The PDK used here is IHP SG13G2 with a modified .lib file: the timing, capacitance and power values were changed, while the .lef, .gds and wire RC files are unchanged. All results below are for the modified .lib, and differ from what the original PDK gives.

`src/rtl/sdram_arb_pkg.sv`:
```
// Shared types and defaults for the two-client SDRAM port arbiter.
package sdram_arb_pkg;
    localparam int ADDR_W = 24;
    localparam int DATA_W = 16;

    typedef enum logic [1:0] {
        ST_IDLE = 2'd0,
        ST_BUSY = 2'd1,
        ST_RESP = 2'd2,
        ST_GAP  = 2'd3
    } arb_state_t;

    localparam logic CLI_0 = 1'b0;
    localparam logic CLI_1 = 1'b1;
endpackage

```
`src/rtl/sdram_port_arbiter_rr_arb2.sv`:
```
// Two-input round-robin picker; the last-grant pointer lives in the parent.
module rr_arb2 (
    input  logic [1:0] req,
    input  logic       last,
    output logic [1:0] gnt
);
    import sdram_arb_pkg::*;

    always_comb begin
        gnt = req;
        // On contention the client not served last wins.
        if (req == 2'b11)
            gnt = (last == CLI_1) ? 2'b01 : 2'b10;
    end
endmodule

```
`src/rtl/sdram_port_arbiter.sv`:
```
// Round-robin arbiter between UART (client 0) and pattern engine (client 1) in
// front of the SDRAM controller. Define ARB_TIMEOUT_EN to enable BUSY timeout.
module sdram_port_arbiter #(
    parameter int ADDR_W         = sdram_arb_pkg::ADDR_W,
    parameter int DATA_W         = sdram_arb_pkg::DATA_W,
    parameter int GAP_CYCLES     = 2,
    parameter int TIMEOUT_CYCLES = 4096
) (
    input  logic              clk,
    input  logic              rst,
    input  logic              c0_req,
    input  logic              c0_we,
    input  logic [ADDR_W-1:0] c0_addr,
    input  logic [DATA_W-1:0] c0_wdata,
    output logic              c0_ack,
    output logic [DATA_W-1:0] c0_rdata,
    output logic              c0_err,
    input  logic              c1_req,
    input  logic              c1_we,
    input  logic [ADDR_W-1:0] c1_addr,
    input  logic [DATA_W-1:0] c1_wdata,
    output logic              c1_ack,
    output logic [DATA_W-1:0] c1_rdata,
    output logic              c1_err,
    output logic [ADDR_W-1:0] mem_addr,
    output logic              mem_rd_req,
    output logic              mem_wr_req,
    output logic [DATA_W-1:0] mem_wr_data,
    input  logic [DATA_W-1:0] mem_rd_data,
    input  logic              mem_rd_ready,
    input  logic              mem_wr_ready,
    output logic              busy
);
    import sdram_arb_pkg::*;

    localparam int GW = (GAP_CYCLES > 1) ? $clog2(GAP_CYCLES) : 1;

    if (GAP_CYCLES < 1 || TIMEOUT_CYCLES < 1) begin : g_bad_param
        $error("GAP_CYCLES and TIMEOUT_CYCLES must be at least 1");
    end

    arb_state_t        state;
    logic              last, win, we_q;
    logic [GW-1:0]     gap_cnt;
    logic [1:0]        req, gnt;
    logic              sel_we, done, expire;
    logic [ADDR_W-1:0] sel_addr;
    logic [DATA_W-1:0] sel_wdata, cap_data;

    assign req       = {c1_req, c0_req};
    assign sel_we    = gnt[1] ? c1_we    : c0_we;
    assign sel_addr  = gnt[1] ? c1_addr  : c0_addr;
    assign sel_wdata = gnt[1] ? c1_wdata : c0_wdata;
    // Only the ready matching the issued operation completes the access.
    assign done      = we_q ? mem_wr_ready : mem_rd_ready;
    assign cap_data  = (done && !we_q) ? mem_rd_data : '0;

    rr_arb2 u_rr (.req(req), .last(last), .gnt(gnt));

`ifdef ARB_TIMEOUT_EN
    localparam int TW = $clog2(TIMEOUT_CYCLES + 1);
    logic [TW-1:0] tcnt;

    assign expire = (state == ST_BUSY) && (tcnt == TW'(TIMEOUT_CYCLES - 1));

    always_ff @(posedge clk or posedge rst) begin
        if (rst)
            tcnt <= '0;
        else if (state != ST_BUSY)
            tcnt <= '0;
        else if (tcnt != TW'(TIMEOUT_CYCLES))
            tcnt <= tcnt + 1'b1;
    end

    always_ff @(posedge clk or posedge rst) begin
        if (rst) begin
            c0_err <= 1'b0;
            c1_err <= 1'b0;
        end else if (state == ST_BUSY && expire && !done) begin
            c0_err <= !win;
            c1_err <= win;
        end else begin
            c0_err <= 1'b0;
            c1_err <= 1'b0;
        end
    end
`else
    assign expire = 1'b0;
    assign c0_err = 1'b0;
    assign c1_err = 1'b0;
`endif

    always_ff @(posedge clk or posedge rst) begin
        if (rst) begin
            state       <= ST_IDLE;
            last        <= CLI_1;
            win         <= CLI_0;
            we_q        <= 1'b0;
            gap_cnt     <= '0;
            mem_addr    <= '0;
            mem_wr_data <= '0;
            mem_rd_req  <= 1'b0;
            mem_wr_req  <= 1'b0;
            c0_ack      <= 1'b0;
            c1_ack      <= 1'b0;
            c0_rdata    <= '0;
            c1_rdata    <= '0;
            busy        <= 1'b0;
        end else begin
            case (state)
                ST_IDLE: if (|gnt) begin
                    win         <= gnt[1];
                    we_q        <= sel_we;
                    mem_addr    <= sel_addr;
                    mem_wr_data <= sel_wdata;
                    mem_wr_req  <= sel_we;
                    mem_rd_req  <= !sel_we;
                    busy        <= 1'b1;
                    state       <= ST_BUSY;
                end
                ST_BUSY: if (done || expire) begin
                    mem_wr_req <= 1'b0;
                    mem_rd_req <= 1'b0;
                    c0_ack     <= !win;
                    c1_ack     <= win;
                    if (win) c1_rdata <= cap_data;
                    else     c0_rdata <= cap_data;
                    state      <= ST_RESP;
                end
                ST_RESP: begin
                    c0_ack   <= 1'b0;
                    c1_ack   <= 1'b0;
                    c0_rdata <= '0;
                    c1_rdata <= '0;
                    last     <= win;
                    gap_cnt  <= GW'(GAP_CYCLES - 1);
                    state    <= ST_GAP;
                end
                default: begin
                    if (gap_cnt == '0) begin
                        busy  <= 1'b0;
                        state <= ST_IDLE;
                    end else begin
                        gap_cnt <= gap_cnt - 1'b1;
                    end
                end
            endcase
        end
    end
endmodule

```
`config.mk`:
```
export PLATFORM = ihp-sg13g2
export DESIGN_NAME = sdram_port_arbiter
export DESIGN_NICKNAME = d
export VERILOG_FILES = /design/src/rtl/sdram_arb_pkg.sv /design/src/rtl/sdram_port_arbiter_rr_arb2.sv /design/src/rtl/sdram_port_arbiter.sv
export SDC_FILE = /design/constraint.sdc
export NUM_CORES = 1
export LEC_CHECK = 0
export CORE_ASPECT_RATIO = 0.75
export CORE_UTILIZATION = 50
export DETAILED_ROUTE_END_ITERATION = 16
export DONT_BUFFER_PORTS = 1
export LIB_FILES = /design/modified/sg13g2_stdcell_typ_1p20V_25C.lib
export PLACE_DENSITY = 0.78
export SETUP_SLACK_MARGIN = 0.05
export SLEW_MARGIN = 20
export SYNTH_ARGS = -nofsm -noshare
export SYNTH_HDL_FRONTEND = slang
export SYNTH_SLANG_ARGS = --single-unit
```
`constraint.sdc`:
```
create_clock -name clk -period 1.47 [get_ports clk]
set_clock_uncertainty 0.15 [all_clocks]
set_input_delay 0.0735 -clock clk [delete_from_list [all_inputs] [get_ports clk]]
set_output_delay 0.0735 -clock clk [all_outputs]
set_load 0.01 [all_outputs]
```
`ihp-sg13g2_excerpts/config.mk`:
```
# Some lines of ihp-sg13g2/config.mk
# A value set with ?= is a default, which the design's own settings replace.
export DONT_USE_CELLS += \
sg13g2_lgcp_1 \
sg13g2_sighold \
sg13g2_slgcp_1 \
sg13g2_dfrbp_2
export IO_PLACER_V ?= Metal2
export IO_PLACER_H ?= Metal3
export CORE_MARGIN ?= 17.5
export PLACE_DENSITY ?= 0.65
export MIN_ROUTING_LAYER    ?= Metal2
export MAX_ROUTING_LAYER    ?= Metal5
```
`ihp-sg13g2_excerpts/tech.lef`:
```
# Some lines of ihp-sg13g2/lef/sg13g2_tech.lef
LAYER Metal1
  TYPE ROUTING ;
  DIRECTION HORIZONTAL ;
  PITCH 0.42 ;
  WIDTH 0.16 ;
END Metal1
LAYER Metal2
  TYPE ROUTING ;
  DIRECTION VERTICAL ;
  PITCH 0.48 ;
  WIDTH 0.20 ;
END Metal2
LAYER Metal3
  TYPE ROUTING ;
  DIRECTION HORIZONTAL ;
  PITCH 0.42 ;
  WIDTH 0.20 ;
END Metal3
LAYER Metal4
  TYPE ROUTING ;
  DIRECTION VERTICAL ;
  PITCH 0.48 ;
  WIDTH 0.20 ;
END Metal4
LAYER Metal5
  TYPE ROUTING ;
  DIRECTION HORIZONTAL ;
  PITCH 0.42 ;
  WIDTH 0.20 ;
END Metal5
# Some lines of ihp-sg13g2/lef/sg13g2_stdcell.lef
SITE CoreSite
  CLASS CORE ;
  SIZE 0.48 BY 3.78 ;
END CoreSite
```
`ihp-sg13g2_excerpts/setRC.tcl`:
```
# Some lines of ihp-sg13g2/setRC.tcl
# kohm/um and pF/um, for estimates until the routed wires are extracted.
set_layer_rc -layer Metal2 -resistance 2.53519E-03 -capacitance 1.69121E-04
set_layer_rc -layer Metal3 -resistance 1.54329E-03 -capacitance 1.82832E-04
set_layer_rc -layer Metal4 -resistance 6.31424E-04 -capacitance 1.66454E-04
set_layer_rc -layer Metal5 -resistance 6.84051E-04 -capacitance 8.57431E-05
set_wire_rc -signal -resistance 2.07259E-03 -capacitance 1.73072E-04
set_wire_rc -clock -resistance 2.48603E-03 -capacitance 1.44812E-04
```
`ihp-sg13g2_excerpts/modified/cells.lib`:
```
/* modified .lib (not the original values) */
/* Excerpt of the modified library that the flow read. Cells: for some kinds of gate, the type with
   the most instances after synthesis (run 1). Some cells of the worst setup path after layout (run
   1) are included. Delay tables are given for some arcs of that path, cut to the rows and columns
   near its slews and loads. Of an arc's conditions, only those that set its delay on the path are
   kept. The other tables are samples, cut to their first index points. Everything else is left out.
   */
/* /design/modified/sg13g2_stdcell_typ_1p20V_25C.lib (modified) */
library (sg13g2_stdcell_typ_1p20V_25C) {
  delay_model : table_lookup;
  capacitive_load_unit (1,pf);
  leakage_power_unit : "1pW";
  time_unit : "1ns";
  voltage_unit : "1V";
  nom_voltage : 1.2;
  power_lut_template (POWER_7x7ds1) {
    variable_1 : input_transition_time;
    variable_2 : total_output_net_capacitance;
  }
  lu_table_template (TIMING_DELAY_7x7ds1) {
    variable_1 : input_net_transition;
    variable_2 : total_output_net_capacitance;
  }
  power_lut_template (passive_POWER_7x1ds1) {
    variable_1 : input_transition_time;
  }
  cell (sg13g2_a21oi_1) {
    area : 9.072;
    cell_leakage_power : 77.8444;
    pin (Y) {
      direction : "output";
      function : "!((A1*A2)+B1)";
      timing () {
        related_pin : "A1";
        timing_sense : negative_unate;
        timing_type : combinational;
        cell_rise (TIMING_DELAY_7x7ds1) {
          index_1 ("0.0186, 0.0966");
          index_2 ("0.001, 0.0234, 0.039");
          values ( \
            "0.0267388, 0.101861, 0.15318", \
            "0.0414092, 0.120362, 0.171923" \
          );
        }
      }
    }
    pin (A1) {
      direction : "input";
      capacitance : 0.00253169;
    }
    pin (A2) {
      direction : "input";
      capacitance : 0.00256157;
    }
    pin (B1) {
      direction : "input";
      capacitance : 0.00241776;
    }
  }
  cell (sg13g2_and2_1) {
    area : 9.072;
    cell_leakage_power : 187.15;
    pin (X) {
      direction : "output";
      function : "(A*B)";
      timing () {
        related_pin : "A";
        timing_sense : positive_unate;
        timing_type : combinational;
        cell_rise (TIMING_DELAY_7x7ds1) {
          index_1 ("0.0186, 0.0966");
          index_2 ("0.001, 0.0234");
          values ( \
            "0.0470712, 0.0959082", \
            "0.0699259, 0.119454" \
          );
        }
      }
    }
    pin (A) {
      direction : "input";
      capacitance : 0.00277139;
    }
    pin (B) {
      direction : "input";
      capacitance : 0.00276437;
    }
  }
  cell (sg13g2_buf_1) {
    area : 7.2576;
    pin (X) {
      direction : "output";
      function : "A";
      timing () {
        related_pin : "A";
        timing_sense : positive_unate;
        timing_type : combinational;
        cell_rise (TIMING_DELAY_7x7ds1) {
          index_1 ("0.0186, 0.0966, 0.174");
          index_2 ("0.0234, 0.039, 0.0648, 0.108");
          values ( \
            "0.069189, 0.0953346, 0.138491, 0.210581", \
            "0.0895368, 0.115725, 0.158814, 0.231014", \
            "0.102467, 0.128606, 0.171767, 0.243871" \
          );
        }
      }
    }
    pin (A) {
      direction : "input";
      capacitance : 0.00237656;
    }
  }
  cell (sg13g2_buf_2) {
    area : 9.072;
    cell_leakage_power : 197.884;
    pin (X) {
      direction : "output";
      function : "A";
      timing () {
        related_pin : "A";
        timing_sense : positive_unate;
        timing_type : combinational;
        cell_rise (TIMING_DELAY_7x7ds1) {
          index_1 ("0.0966, 0.174, 0.3294");
          index_2 ("0.0468, 0.078");
          values ( \
            "0.0988338, 0.125064", \
            "0.114257, 0.140528", \
            "0.13783, 0.163673" \
          );
        }
      }
    }
    pin (A) {
      direction : "input";
      capacitance : 0.00275022;
    }
  }
  cell (sg13g2_dfrbpq_1) {
    area : 48.9888;
    cell_leakage_power : 321.625;
    pin (Q) {
      direction : "output";
      function : "IQ";
      timing () {
        related_pin : "CLK";
        timing_sense : non_unate;
        timing_type : rising_edge;
        cell_fall (TIMING_DELAY_7x7ds1) {
          index_1 ("0.0186, 0.0966");
          index_2 ("0.001, 0.0234");
          values ( \
            "0.149656, 0.202844", \
            "0.186137, 0.239447" \
          );
        }
      }
    }
    pin (CLK) {
      direction : "input";
      capacitance : 0.00307434;
      internal_power () {
        rise_power (passive_POWER_7x1ds1) {
          index_1 ("0.0186, 0.0966, 0.174");
          values ( \
            "0.0086165, 0.00831519, 0.00833578" \
          );
        }
      }
    }
    pin (D) {
      direction : "input";
      capacitance : 0.00157578;
    }
    pin (RESET_B) {
      direction : "input";
      capacitance : 0.00564619;
    }
    ff (IQ,IQN) {
      clear : "RESET_B'";
      clocked_on : "CLK";
      next_state : "D";
    }
  }
  cell (sg13g2_dlygate4sd3_1) {
    area : 16.3296;
    pin (X) {
      direction : "output";
      function : "A";
      timing () {
        related_pin : "A";
        timing_sense : positive_unate;
        timing_type : combinational;
        cell_fall (TIMING_DELAY_7x7ds1) {
          index_1 ("0.0186, 0.0966");
          index_2 ("0.001, 0.0234");
          values ( \
            "0.215358, 0.262231", \
            "0.241245, 0.288104" \
          );
        }
      }
    }
    pin (A) {
      direction : "input";
      capacitance : 0.00157684;
    }
  }
  cell (sg13g2_inv_1) {
    area : 5.4432;
    cell_leakage_power : 44.1022;
    pin (Y) {
      direction : "output";
      function : "!(A)";
      timing () {
        related_pin : "A";
        timing_sense : negative_unate;
        timing_type : combinational;
        cell_rise (TIMING_DELAY_7x7ds1) {
          index_1 ("0.0186, 0.0966");
          index_2 ("0.001, 0.0234, 0.039");
          values ( \
            "0.0148066, 0.0611258, 0.0922586", \
            "0.02868, 0.0917129, 0.124086" \
          );
        }
      }
    }
    pin (A) {
      direction : "input";
      capacitance : 0.00243733;
    }
  }
  cell (sg13g2_mux2_1) {
    area : 18.144;
    cell_leakage_power : 330.094;
    pin (X) {
      direction : "output";
      function : "(!S*A0)+(S*A1)";
      timing () {
        related_pin : "A0";
        timing_sense : positive_unate;
        timing_type : combinational;
        cell_fall (TIMING_DELAY_7x7ds1) {
          index_1 ("0.0186, 0.0966, 0.174");
          index_2 ("0.001, 0.0234");
          values ( \
            "0.079692, 0.140725", \
            "0.105602, 0.167529", \
            "0.125231, 0.189018" \
          );
        }
      }
      timing () {
        related_pin : "S";
        timing_sense : negative_unate;
        timing_type : combinational;
        when : "(A0 * !A1)";
        cell_fall (TIMING_DELAY_7x7ds1) {
          index_1 ("0.0966, 0.174");
          index_2 ("0.001, 0.0234");
          values ( \
            "0.141033, 0.195158", \
            "0.158478, 0.212505" \
          );
        }
      }
      internal_power () {
        related_pin : "S";
        rise_power (POWER_7x7ds1) {
          index_1 ("0.0186, 0.0966, 0.174");
          index_2 ("0.001, 0.0234, 0.039");
          values ( \
            "0.00717065, 0.00747132, 0.00749305", \
            "0.00709849, 0.00738392, 0.00743005", \
            "0.00707384, 0.00730334, 0.007352" \
          );
        }
      }
    }
    pin (A0) {
      direction : "input";
      capacitance : 0.00211322;
    }
    pin (A1) {
      direction : "input";
      capacitance : 0.0021923;
    }
    pin (S) {
      direction : "input";
      capacitance : 0.00383824;
    }
  }
  cell (sg13g2_nand3_1) {
    area : 9.072;
    cell_leakage_power : 113.34;
    pin (Y) {
      direction : "output";
      function : "!(A*B*C)";
      timing () {
        related_pin : "A";
        timing_sense : negative_unate;
        timing_type : combinational;
        cell_rise (TIMING_DELAY_7x7ds1) {
          index_1 ("0.0186, 0.0966, 0.174");
          index_2 ("0.001, 0.0234, 0.039");
          values ( \
            "0.02485, 0.0867056, 0.128647", \
            "0.0478154, 0.128397, 0.171687", \
            "0.0592112, 0.161527, 0.209806" \
          );
        }
      }
    }
    pin (A) {
      direction : "input";
      capacitance : 0.00313895;
    }
    pin (B) {
      direction : "input";
      capacitance : 0.00328034;
    }
    pin (C) {
      direction : "input";
      capacitance : 0.0032473;
    }
  }
  cell (sg13g2_nor2_1) {
    area : 7.2576;
    cell_leakage_power : 89.5574;
    pin (Y) {
      direction : "output";
      function : "!(A+B)";
      timing () {
        related_pin : "A";
        timing_sense : negative_unate;
        timing_type : combinational;
        cell_rise (TIMING_DELAY_7x7ds1) {
          index_1 ("0.0186, 0.0966");
          index_2 ("0.001, 0.0234, 0.039");
          values ( \
            "0.0398505, 0.164271, 0.249561", \
            "0.0623301, 0.193838, 0.279415" \
          );
        }
      }
    }
    pin (A) {
      direction : "input";
      capacitance : 0.00276702;
    }
    pin (B) {
      direction : "input";
      capacitance : 0.00265634;
    }
  }
  cell (sg13g2_o21ai_1) {
    area : 9.072;
    cell_leakage_power : 168.431;
    pin (Y) {
      direction : "output";
      function : "!((A1+A2)*B1)";
      timing () {
        related_pin : "A1";
        timing_sense : negative_unate;
        timing_type : combinational;
        cell_rise (TIMING_DELAY_7x7ds1) {
          index_1 ("0.0186, 0.0966");
          index_2 ("0.001, 0.0234, 0.039");
          values ( \
            "0.0541416, 0.181138, 0.268097", \
            "0.0772321, 0.207386, 0.294574" \
          );
        }
      }
      internal_power () {
        related_pin : "B1";
        rise_power (POWER_7x7ds1) {
          index_1 ("0.0186, 0.0966");
          index_2 ("0.001, 0.0234, 0.039");
          values ( \
            "0.00217494, 0.00283448, 0.00282469", \
            "0.00197797, 0.00253137, 0.00258141" \
          );
        }
      }
    }
    pin (A1) {
      direction : "input";
      capacitance : 0.00337155;
    }
    pin (A2) {
      direction : "input";
      capacitance : 0.0033406;
    }
    pin (B1) {
      direction : "input";
      capacitance : 0.00320963;
    }
  }
  cell (sg13g2_or2_1) {
    area : 9.072;
    cell_leakage_power : 119.491;
    pin (X) {
      direction : "output";
      function : "(A+B)";
      timing () {
        related_pin : "A";
        timing_sense : positive_unate;
        timing_type : combinational;
        cell_rise (TIMING_DELAY_7x7ds1) {
          index_1 ("0.0186, 0.0966");
          index_2 ("0.001, 0.0234, 0.039");
          values ( \
            "0.0467844, 0.101543, 0.137592", \
            "0.0776302, 0.132823, 0.168917" \
          );
        }
      }
    }
    pin (A) {
      direction : "input";
      capacitance : 0.00246875;
    }
    pin (B) {
      direction : "input";
      capacitance : 0.00229712;
    }
  }
  cell (sg13g2_tielo) {
    area : 7.2576;
    cell_leakage_power : 41.6506;
    pin (L_LO) {
      direction : "output";
      function : "0";
    }
  }
}
```
(results with the modified .lib)
Word-level counts from Yosys, hierarchy flattened

Index checks and enable logic that the tools add are counted.

$mul: 0
Reduce and logical (&&, ||, !) cells: 17
Shifts and indexed selects: 0
Magnitude comparators: 0
Bitwise logic cells: 1
Eq/ne operators: 9
Multiplexer cells: 31
Div/mod/pow operators: 0
$add $sub $neg: 1

Operator list:

| operator            | count |
|---|---|
| $mux 16             | 6 |
| $pmux 16 s2         | 2 |
| $mux 24             | 1 |
| $reduce_and 3->1    | 5 |
| $pmux 1 s2          | 6 |
| $mux 1              | 10 |
| $mux 2              | 5 |
| $ne 2x2->1 const B  | 4 |
| $pmux 2 s3          | 1 |
| $reduce_or 2->1     | 3 |
| $eq 2x2->1 const B  | 2 |
| $ne 4x1->1 const B  | 1 |
| $reduce_and 2->1    | 2 |
| $reduce_bool 2->1   | 2 |
| $logic_not 1->1     | 3 |
| $eq 2x1->1 const B  | 1 |
| $logic_not 2->1     | 1 |
| $ne 2x1->1 const B  | 1 |
| $logic_and 1x1->1   | 1 |
| $not 1->1           | 1 |
| $sub 1x1->1 const B | 1 |

Bits in read-only memories: 0
RAM bits: 0
Register bits after elaboration: 83
Bits in latches: 0
Memories kept: 0
Logic and storage cells: 73
Output and inout bits: 79

Longest topological paths before layout

Gate-level depths: netlist (run 1).

Word-level depth: 6
Mapped depth: 8
Mapped depth without buffers: 4

By module

From an unflattened synthesis (run 1), not the netlist that was laid out.

Cell total of the unflattened synthesis: 333
Area, all modules: 7446.3 um^2

Modules (own cells, without submodules):

| module             | times used | area an instance (um^2) | cells each |
|---|---|---|---|
| sdram_port_arbiter | 1          | 7413.6                  | 329 |
| rr_arb2            | 1          | 32.7                    | 4 |

Worst setup path after synthesis (run 1)

Ideal clock, no wire load.

Kind: reg-to-reg
Start: reg we_q
End: reg c0_rdata[12]
Data required time: 1.200 ns
Clock period less this slack: 0.865 ns
Arrival: 0.594 ns
Path slack: 0.605 ns
Setup time: 0.120 ns
Stages on the path, launching flop included: 8
Path through: dfrbpq_1 mux2_1 buf_2 nand3_1 buf_2 buf_8 nand3_1 o21ai_1

Cells in the longest elaborated chain, start to end: 6
Elaborated cells between the ends (all ways): 9

Ends and longest elaborated chain:

| item                                      | line                                               | source |
|---|---|---|
| start, declared                           | sdram_port_arbiter.sv:43                           | `logic last, win, we_q;` |
| start signal, assigned                    | sdram_port_arbiter.sv:113                          | `we_q <= sel_we;` |
| $mux 1 or $logic_not 1->1 (tied branches) | sdram_port_arbiter.sv:55, sdram_port_arbiter.sv:56 |  |
| $logic_and 1x1->1                         | sdram_port_arbiter.sv:56                           | `assign cap_data = (done && !we_q) ? mem_rd_data : '0;` |
| $mux 16                                   | sdram_port_arbiter.sv:56                           |  |
| $mux 16                                   | sdram_port_arbiter.sv:126                          | `if (win) c1_rdata <= cap_data;` |
| $mux 16                                   | sdram_port_arbiter.sv:121                          | `ST_BUSY: if (done \|\| expire) begin` |
| $pmux 16 s2                               | sdram_port_arbiter.sv:110                          | `case (state)` |
| end signal, assigned                      | sdram_port_arbiter.sv:127                          | `else c0_rdata <= cap_data;` |
| end, declared                             | sdram_port_arbiter.sv:16                           | `output logic [DATA_W-1:0] c0_rdata,` |

Several ways; a longest one is shown, not always the timed one. The select of a mux whose other input is x is not followed.
A chain may end at the register's enable or synchronous reset.

Worst setup path in the final report (run 1)

Start: reg last
End: reg mem_wr_data[0]

Cells in the longest elaborated chain, start to end: 4
Elaborated cells between the ends (all ways): 5

Ends and longest elaborated chain:

| item                       | line                             | source |
|---|---|---|
| start, declared            | sdram_port_arbiter.sv:43         |  |
| start signal, assigned     | sdram_port_arbiter.sv:135        | `last <= win;` |
| $mux 2 *                   | sdram_port_arbiter_rr_arb2.sv:13 | `gnt = (last == CLI_1) ? 2'b01 : 2'b10;` |
| $mux 2 *                   | sdram_port_arbiter_rr_arb2.sv:12 | `if (req == 2'b11)` |
| $reduce_or 2->1            | sdram_port_arbiter.sv:111        | `ST_IDLE: if (\|gnt) begin` |
| $reduce_and 2->1 (no line) | --                               |  |
| end signal, assigned       | sdram_port_arbiter.sv:115        | `mem_wr_data <= sel_wdata;` |
| end, declared              | sdram_port_arbiter.sv:28         | `output logic [DATA_W-1:0] mem_wr_data,` |

Mark *: on every way between the ends. The rest lies on a longest branch, timed or not.

Cells and area after synthesis (run 1), for the excerpt's cell types

Cells by type:

| library cell     | count | area (um^2) |
|---|---|---|
| dfrbpq_1         | 83    | 4066.1 |
| mux2_1           | 83    | 1506.0 |
| o21ai_1          | 42    | 381.0 |
| nand3_1          | 34    | 308.4 |
| buf_2            | 8     | 72.6 |
| buf_1            | 6     | 43.5 |
| inv_1            | 6     | 32.7 |
| a21oi_1          | 4     | 36.3 |
| nor2_1           | 4     | 29.0 |
| and2_1           | 2     | 18.1 |
| or2_1            | 2     | 18.1 |
| tielo            | 1     | 7.3 |
| other types (11) | 47    | 738.3 |
| all cells        | 322   | 7257.5 |

Worst setup path after layout (run 1), arc by arc

Loads are pin plus wire capacitance. Wire resistance can move a delay away from a plain table lookup.

Kind: reg-to-reg
Launch clock arrival: 0.1615 ns

Arc by arc:

| library cell  | arc    | edges      | wire delay to the input (ns) | input transition (ns) | fanout | load capacitance (pF) | cell delay (ns) | arrival at the output (ns) |
|---|---|---|---|---|---|---|---|---|
| dfrbpq_1      | CLK->Q | rise->fall | 0.0000                       | 0.0150                | 2      | 0.0075                | 0.1633          | 0.3249 |
| o21ai_1       | A1->Y  | fall->rise | 0.0000                       | 0.0310                | 2      | 0.0106                | 0.1121          | 0.4370 |
| buf_2         | A->X   | rise->rise | 0.0002                       | 0.1090                | 8      | 0.0510                | 0.1038          | 0.5410 |
| buf_1         | A->X   | rise->rise | 0.0017                       | 0.0665                | 5      | 0.0235                | 0.0816          | 0.6244 |
| buf_1         | A->X   | rise->rise | 0.0003                       | 0.0612                | 8      | 0.0505                | 0.1251          | 0.7498 |
| mux2_1        | S->X   | rise->fall | 0.0013                       | 0.1263                | 1      | 0.0069                | 0.1620          | 0.9131 |
| dlygate4sd3_1 | A->X   | fall->fall | 0.0001                       | 0.0367                | 1      | 0.0042                | 0.2280          | 1.1411 |
| mux2_1        | A0->X  | fall->fall | 0.0000                       | 0.0241                | 1      | 0.0035                | 0.0884          | 1.2295 |

Arrival: 1.2296 ns
Data required time: 1.3712 ns
Path slack: 0.1416 ns

(results with the modified .lib)
==> summary.txt, run 1 <==
Floorplan
  • Top-Level Pins: 183
  • Tap cells: 0
  • Core Footprint: 14,200 um2
  • Die height: 139 um
  • Die W: 174 um
  • Initial Util: 51.3%
  • Std cell rows: 27
  • Die footprint: 24,300 um2

Pwr
  • Power Internal: 5.75 mW
  • Register share of total power: 50.5%
  • Switch Pwr: 2.14 mW
  • Combinational Power Share: 20.7%
  • Worst VDD drop: 0.00766 V
  • Clock share of power: 28.7%
  • Sw Share: 27.1%
  • Static leakage: 318 nW
  • Pwr Density: 821 nW/um2

Worst setup path
  • CP arrival: 1.23 ns
  • Worst Setup SP: last
  • R2R Setup Slk: 0.14 ns
  • Worst setup EP type: register
  • Slowest stage delay, CP: 0.23 ns
  • Worst R2R Start: last
  • CP delay by family, top: buffers and inverters
  • Worst-path cell chain: o21ai_1 > buf_2 > buf_1 > buf_1 > mux2_1 > dlygate4sd3_1 > mux2_1
  • Buffers and inverters on the worst path: 4
  • CP startpoint kind: register
  • FF-to-FF path depth: 7
  • RR Endpoint: mem_wr_data[0]
  • Crit-path max FO: 8
  • Crit-path slowest cell: dlygate4sd3_1
  • WS Path Type: register to register
  • Critical Path RT: 1.37 ns

Global routing
  • Remaining global-route overflow: 0
  • Vias in the first global route: 3,159
  • First-pass GRT wire length: 25,200 um
  • Global Route Usage Sum: 9.40%
  • Largest net degree at the start of global routing: 17
  • Initial antenna violation count: 0

Flow run
  • Max-cap violation count: 0

Place
  • # port buffers: 0
  • Placed wire-length estimate: 11,600 um
  • DP Cell Count: 340
  • GP Congestion: 0.610

Clock network
  • H-tree Lvls: 4
  • # clock sinks: 83
  • Post-CTS setup buffer count: 0
  • CTS tree: built
  • Root Buffer: buf_8
  • Worst skew pair latency: 0.17 ns
  • Cts bufs inserted: 17
  • Clock transition at path regs: 0.02 ns
  • CTS max path bufs: 2

STA
  • Final Critical Period: 1.33 ns
  • Final cycle utilization of the critical path: 90.4%
  • FMAX: 753 MHz
  • RSZ-0062 raised after global routing: false
  • Slew Limit Fails: 0
  • Sum Neg Setup Slack: 0 ns
  • Final hold violations: 0
  • Pins over their fanout limit: 1
  • Worst-Margin Slew: 0.280 ns
  • Final setup fails: 0
  • Worst slew margin: 88.8%

Synthesis
  • Yosys top cell area share: 56.0%
  • Yosys reg bits: 83
  • Gate Count Post-Synth: 322
  • Netlist cell types: 23
  • Post-synthesis compound-gate area fraction: 6.55%
  • Mux cell area share after synthesis: 20.8%
  • Syn avg cell area: 22.5 um2
  • Xor-xnor portion of the synthesized cell area: 0%
  • Area contributors post-synth: dfrbpq_1, mux2_1, o21ai_1
  • Simple-gate share of the synthesized area: 8.53%
  • Cell Area, Synth: 7260 um2
  • Synthesis warning total: 1
  • Register area share after synthesis: 56.0%
  • Main combinational cell family by area after synthesis: multiplexers
  • Cell accounting for the most synthesized area: dfrbpq_1

Hold path
  • Hold path depth: 2
  • Hold Startpoint: c1_we
  • WHS Endpoint: we_q
  • Hold/Removal Path Class: primary input to register

Run status
  • Status: complete, but fails checks
  • Failing checks: max-fanout violations

Drt
  • DR DRC count: 0
  • Drt first pass iters: 4
  • Avg Vias per Cell: 6.34
  • DR vias: 2,998
  • Post-route ant nets: 0
  • 1st-iter DRT viols: 219
  • Wire per inst: 36.0 um
  • WL final: 17,000 um

Final layout
  • Synth-to-Final Area Change: 32.4%
  • Cell Count, Final, Fillers Out: 473
  • Proportion of layout cells with a drive suffix above 1: 10.4%
  • Ant diodes: 0
  • Utilization after layout: 67.9%
  • Nets: 566
metrics by stage:
step	hold WS (ns)	total power [mW]	instance area (um2)	setup slack, ns
global route	0.0218	8.25	9610	0.0609
floorplan	0.0178	5.12	7270	0.476
detailed placement	0.0237	5.36	7060	0.342
global placement	0.0235	5.30	7060	0.355
CTS	-0.0364	7.91	9580	0.135
finish	0.0119	7.89	9610	0.142
state kept, by name (all words and copies together), names as in the netlist, 2 cells and up:
register     flops
state            2
mem_wr_data     16
c0_rdata        16
c1_rdata        16
mem_addr        24
cell families (layout without fill, tap and decap cells):
| kind of cell | count (synthesis) | count (layout) |
|---|---|---|
| AOI/OAI and AO/OA | 51 | 51 |
| other | 1 | 2 |
| buffers and inverters | 35 | 185 |
| DFF | 83 | 83 |
| and+or+nand+nor | 69 | 69 |
| muxes | 83 | 83 |
placed cells by master (no fill, tap or decap):
cell,Yosys,layout
o21ai_1,42,42
nand2_2,10,10
buf_1,6,39
buf_8,7,1
nand3_1,34,34
nor2_1,4,4
or2_1,2,2
nor3_1,1,1
buf_2,8,20
tielo,1,2
dfrbpq_1,83,83
nand2_1,11,11
dlygate4sd3_1,0,103
inv_1,6,5
mux2_1,83,83
nor2b_1,3,3
and2_1,2,2
a22oi_1,3,3
a21o_1,2,2
buf_16,5,16
inv_2,0,1
nor2_2,1,1
nand2b_1,1,1
a21oi_1,4,4
worst max path at each step:
stage                                end  slack [ns]  cells after the start
after floorplan                     busy        0.48                      1
after global placement              we_q        0.35                      6
after detailed placement            we_q        0.34                      6
after CTS                 mem_wr_data[8]        0.13                      7
after global routing      mem_wr_data[3]        0.06                      7
final                     mem_wr_data[0]        0.14                      7
cells in the mapped netlist:
master	number
nor2_1	4
nor2_2	1
dfrbpq_1	83
or2_1	2
a22oi_1	3
buf_16	5
a21o_1	2
tielo	1
nand2_1	11
nor3_1	1
a21oi_1	4
nor2b_1	3
nand2b_1	1
and2_1	2
buf_1	6
buf_4	3
mux2_1	83
nand3_1	34
buf_8	7
o21ai_1	42
buf_2	8
nand2_2	10
inv_1	6
final cells by class:
class / count / area [um2]
Fill cell: 606 / 4550
Sequential cell: 83 / 4070
Multi-Input combinational cell: 203 / 2600
Timing Repair Buffer: 149 / 2030
Clock buffer: 30 / 867
Inverter: 6 / 34.5
Tie cell: 2 / 14.5
power groups by stage:
stage / clock (mW) / sequential [mW] / combinational [mW]
after floorplan: 0 / 3.75 / 1.37
after global placement: 0 / 4.01 / 1.29
after detailed placement: 0 / 4.01 / 1.36
after CTS: 2.30 / 4.01 / 1.60
after global routing: 2.38 / 4.08 / 1.80
final: 2.27 / 3.99 / 1.64
timing repair:
action                                  CTS  global route
endpoints found under the setup margin    0             4
resized for setup                         0             1
endpoints found under the hold margin    79             1
hold buffers                            101             2
per-layer routing:
metal	track usage (%)	vias to the layer above	wire, um
Metal4	0	0	529
Metal2	27.0	1436	10100
Metal3	12.5	70	6390
Metal1	-	1492	-
Metal5	0	-	0
(Power assumes the default switching activity.)
==> inputs of run 2 (changes only) <==
- clock period: 1.47 -> 1.2 ns (I/O delays scaled with it)
(results with the modified .lib)
==> summary.txt, run 2 (same netlist as run 1, synthesis figures left out) <==
Worst setup path
  • Critical Path RT: 1.10 ns (was 1.37 ns)
  • CP startpoint kind: register (unchanged)
  • CP arrival: 1.03 ns (was 1.23 ns)
  • Worst Setup SP: last (unchanged)
  • Worst R2R Start: last (unchanged)
  • Crit-path max FO: 7 (was 8)
  • R2R Setup Slk: 0.07 ns (was 0.14 ns)
  • Worst setup EP type: register (unchanged)
  • WS Path Type: register to register (unchanged)

Floorplan
  • Std cell rows: 27 (unchanged)
  • Tap cells: 0 (unchanged)
  • Die height: 139 um (unchanged)
  • Die W: 174 um (unchanged)
  • Initial Util: 51.3% (unchanged)
  • Core Footprint: 14,200 um2 (unchanged)
  • Top-Level Pins: 183 (unchanged)
  • Die footprint: 24,300 um2 (unchanged)

Final layout
  • Commonest cells after routing, fill and taps aside: dlygate4sd3_1, mux2_1, dfrbpq_1 (unchanged)
  • Fill count: 571 (was 606)
  • Most common cell after layout, fill and taps aside: dlygate4sd3_1 (unchanged)
  • Design Area, Final: 9830 um2 (was 9610 um2)
  • Proportion of layout cells with a drive suffix above 1: 10.8% (was 10.4%)
  • Ant diodes: 0 (unchanged)
  • Synth-to-Final Area Change: 35.5% (was 32.4%)
  • Largest Register: mem_addr (unchanged)
  • Largest register FFs: 24 (unchanged)
  • Nets: 586 (was 566)

Place
  • Placed wire-length estimate: 11,600 um (about the same)
  • # port buffers: 0 (unchanged)
  • GP Congestion: 0.604 (was 0.610)
  • Post-DP Area: 7160 um2 (was 7060 um2)

Drt
  • Drt first pass iters: 4 (unchanged)
  • DR DRC count: 0 (unchanged)
  • WL Metal3: 6710 um (was 6390 um)
  • Metal4 WL: 710 um (was 529 um)
  • Avg Vias per Cell: 6.33 (was 6.34)
  • Wire per inst: 35.4 um (was 36.0 um)
  • WL Metal2: 10,000 um (was 10,100 um)
  • DR vias: 3,123 (was 2,998)
  • Post-route ant nets: 0 (unchanged)
  • WL final: 17,400 um (was 17,000 um)
  • 1st-iter DRT viols: 188 (was 219)

Clock network
  • Worst skew pair latency: 0.17 ns (about the same)
  • Cts bufs inserted: 17 (unchanged)
  • # clock sinks: 83 (unchanged)
  • CTS max path bufs: 2 (unchanged)
  • H-tree Lvls: 4 (unchanged)
  • CTS tree: built (unchanged)
  • Root Buffer: buf_8 (unchanged)
  • Clock transition at path regs: 0.02 ns (about the same)

STA
  • Slew Limit Fails: 0 (unchanged)
  • Worst-Margin Slew: 0.163 ns (was 0.280 ns)
  • Final setup fails: 0 (unchanged)
  • Pins over their fanout limit: 1 (unchanged)
  • RSZ-0062 raised after global routing: true (was false)
  • Worst slew margin: 93.5% (was 88.8%)
  • Final hold violations: 0 (unchanged)
  • FMAX: 882 MHz (was 753 MHz)
  • Sum Neg Setup Slack: 0 ns (unchanged)
  • Final cycle utilization of the critical path: 94.4% (was 90.4%)
  • Final Critical Period: 1.13 ns (was 1.33 ns)

Run status
  • Failing checks: max-fanout violations (unchanged)
  • Status: complete, but fails checks (unchanged)

Global routing
  • Remaining global-route overflow: 0 (unchanged)
  • Largest net degree at the start of global routing: 17 (unchanged)
  • First-pass GRT wire length: 25,700 um (was 25,200 um)
  • Global Route Usage Sum: 9.70% (was 9.40%)
  • Vias in the first global route: 3,147 (was 3,159)
  • Initial antenna violation count: 0 (unchanged)

Flow run
  • Max-cap violation count: 0 (unchanged)

Pwr
  • Static leakage: 317 nW (was 318 nW)
  • Worst VDD drop: 0.00810 V (was 0.00766 V)
  • Pwr Density: 983 nW/um2 (was 821 nW/um2)

Hold path
  • Hold/Removal Path Class: primary input to register (unchanged)
  • Hold Startpoint: mem_rd_ready (was c1_we)
==> run 2: per-stage QoR <==
stage,power [mW],std cells,hold WS [ns],setup WS (ns),utilization [%]
4_1_cts,9.65,480,-0.0560,0.0588,68.3
3_3_place_gp,6.54,349,0.00864,0.150,50.6
2_1_floorplan,6.27,323,0.00425,0.220,-
5_1_grt,10.1,493,0.00634,0.0179,69.4
3_5_place_dp,6.60,349,0.0107,0.124,50.6
6_report,9.67,493,0.00190,0.0666,69.4
==> run 2: power by group <==
part	internal (mW)	switching (mW)
combinational	1.09	0.921
clock	1.83	0.934
sequential	4.12	0.760
total	7.05	2.62
==> run 2: layout make-up <==
cell class                      count  area, um2  share of cell area (%)
Sequential cell                    83       4070                    41.4
Inverter                            6       34.5                   0.351
Timing Repair Buffer              169       2240                    22.8
Tie cell                            2       14.5                   0.148
Clock buffer                       30        867                    8.82
Multi-Input combinational cell    203       2610                    26.5
==> run 2: critical path, cell delays in order (launching register included) <==
cell and delay [ns]:
dfrbpq_1 0.16, o21ai_1 0.10, buf_4 0.09, buf_1 0.05, mux2_1 0.13, dlygate4sd3_1 0.23, mux2_1 0.10
==> run 2: per-layer routing <==
layer | vias to the layer above | track usage (%) | share of wire [%]
Metal5 | - | 0 | 0
Metal4 | 0 | 0.569 | 4.1
Metal3 | 105 | 13.1 | 38
Metal2 | 1481 | 27.1 | 57
Metal1 | 1537 | - | -
==> run 2: timing repair <==
item,in CTS,in global routing
hold endpoints to repair,78,7
resized for setup,0,8
endpoints found under the setup margin,0,27
hold buffers,101,8
setup buffers,0,9
==> run 2: path summary, 6_finish.rpt <==
check	to	cells after the start
worst min register to register	last	2
worst max-delay path	mem_addr[20]	6
worst max register to register	mem_addr[20]	6
max in group asynchronous	mem_addr[12]	4
worst min-delay path	state[1]	3
min in group asynchronous	c0_rdata[11]	3
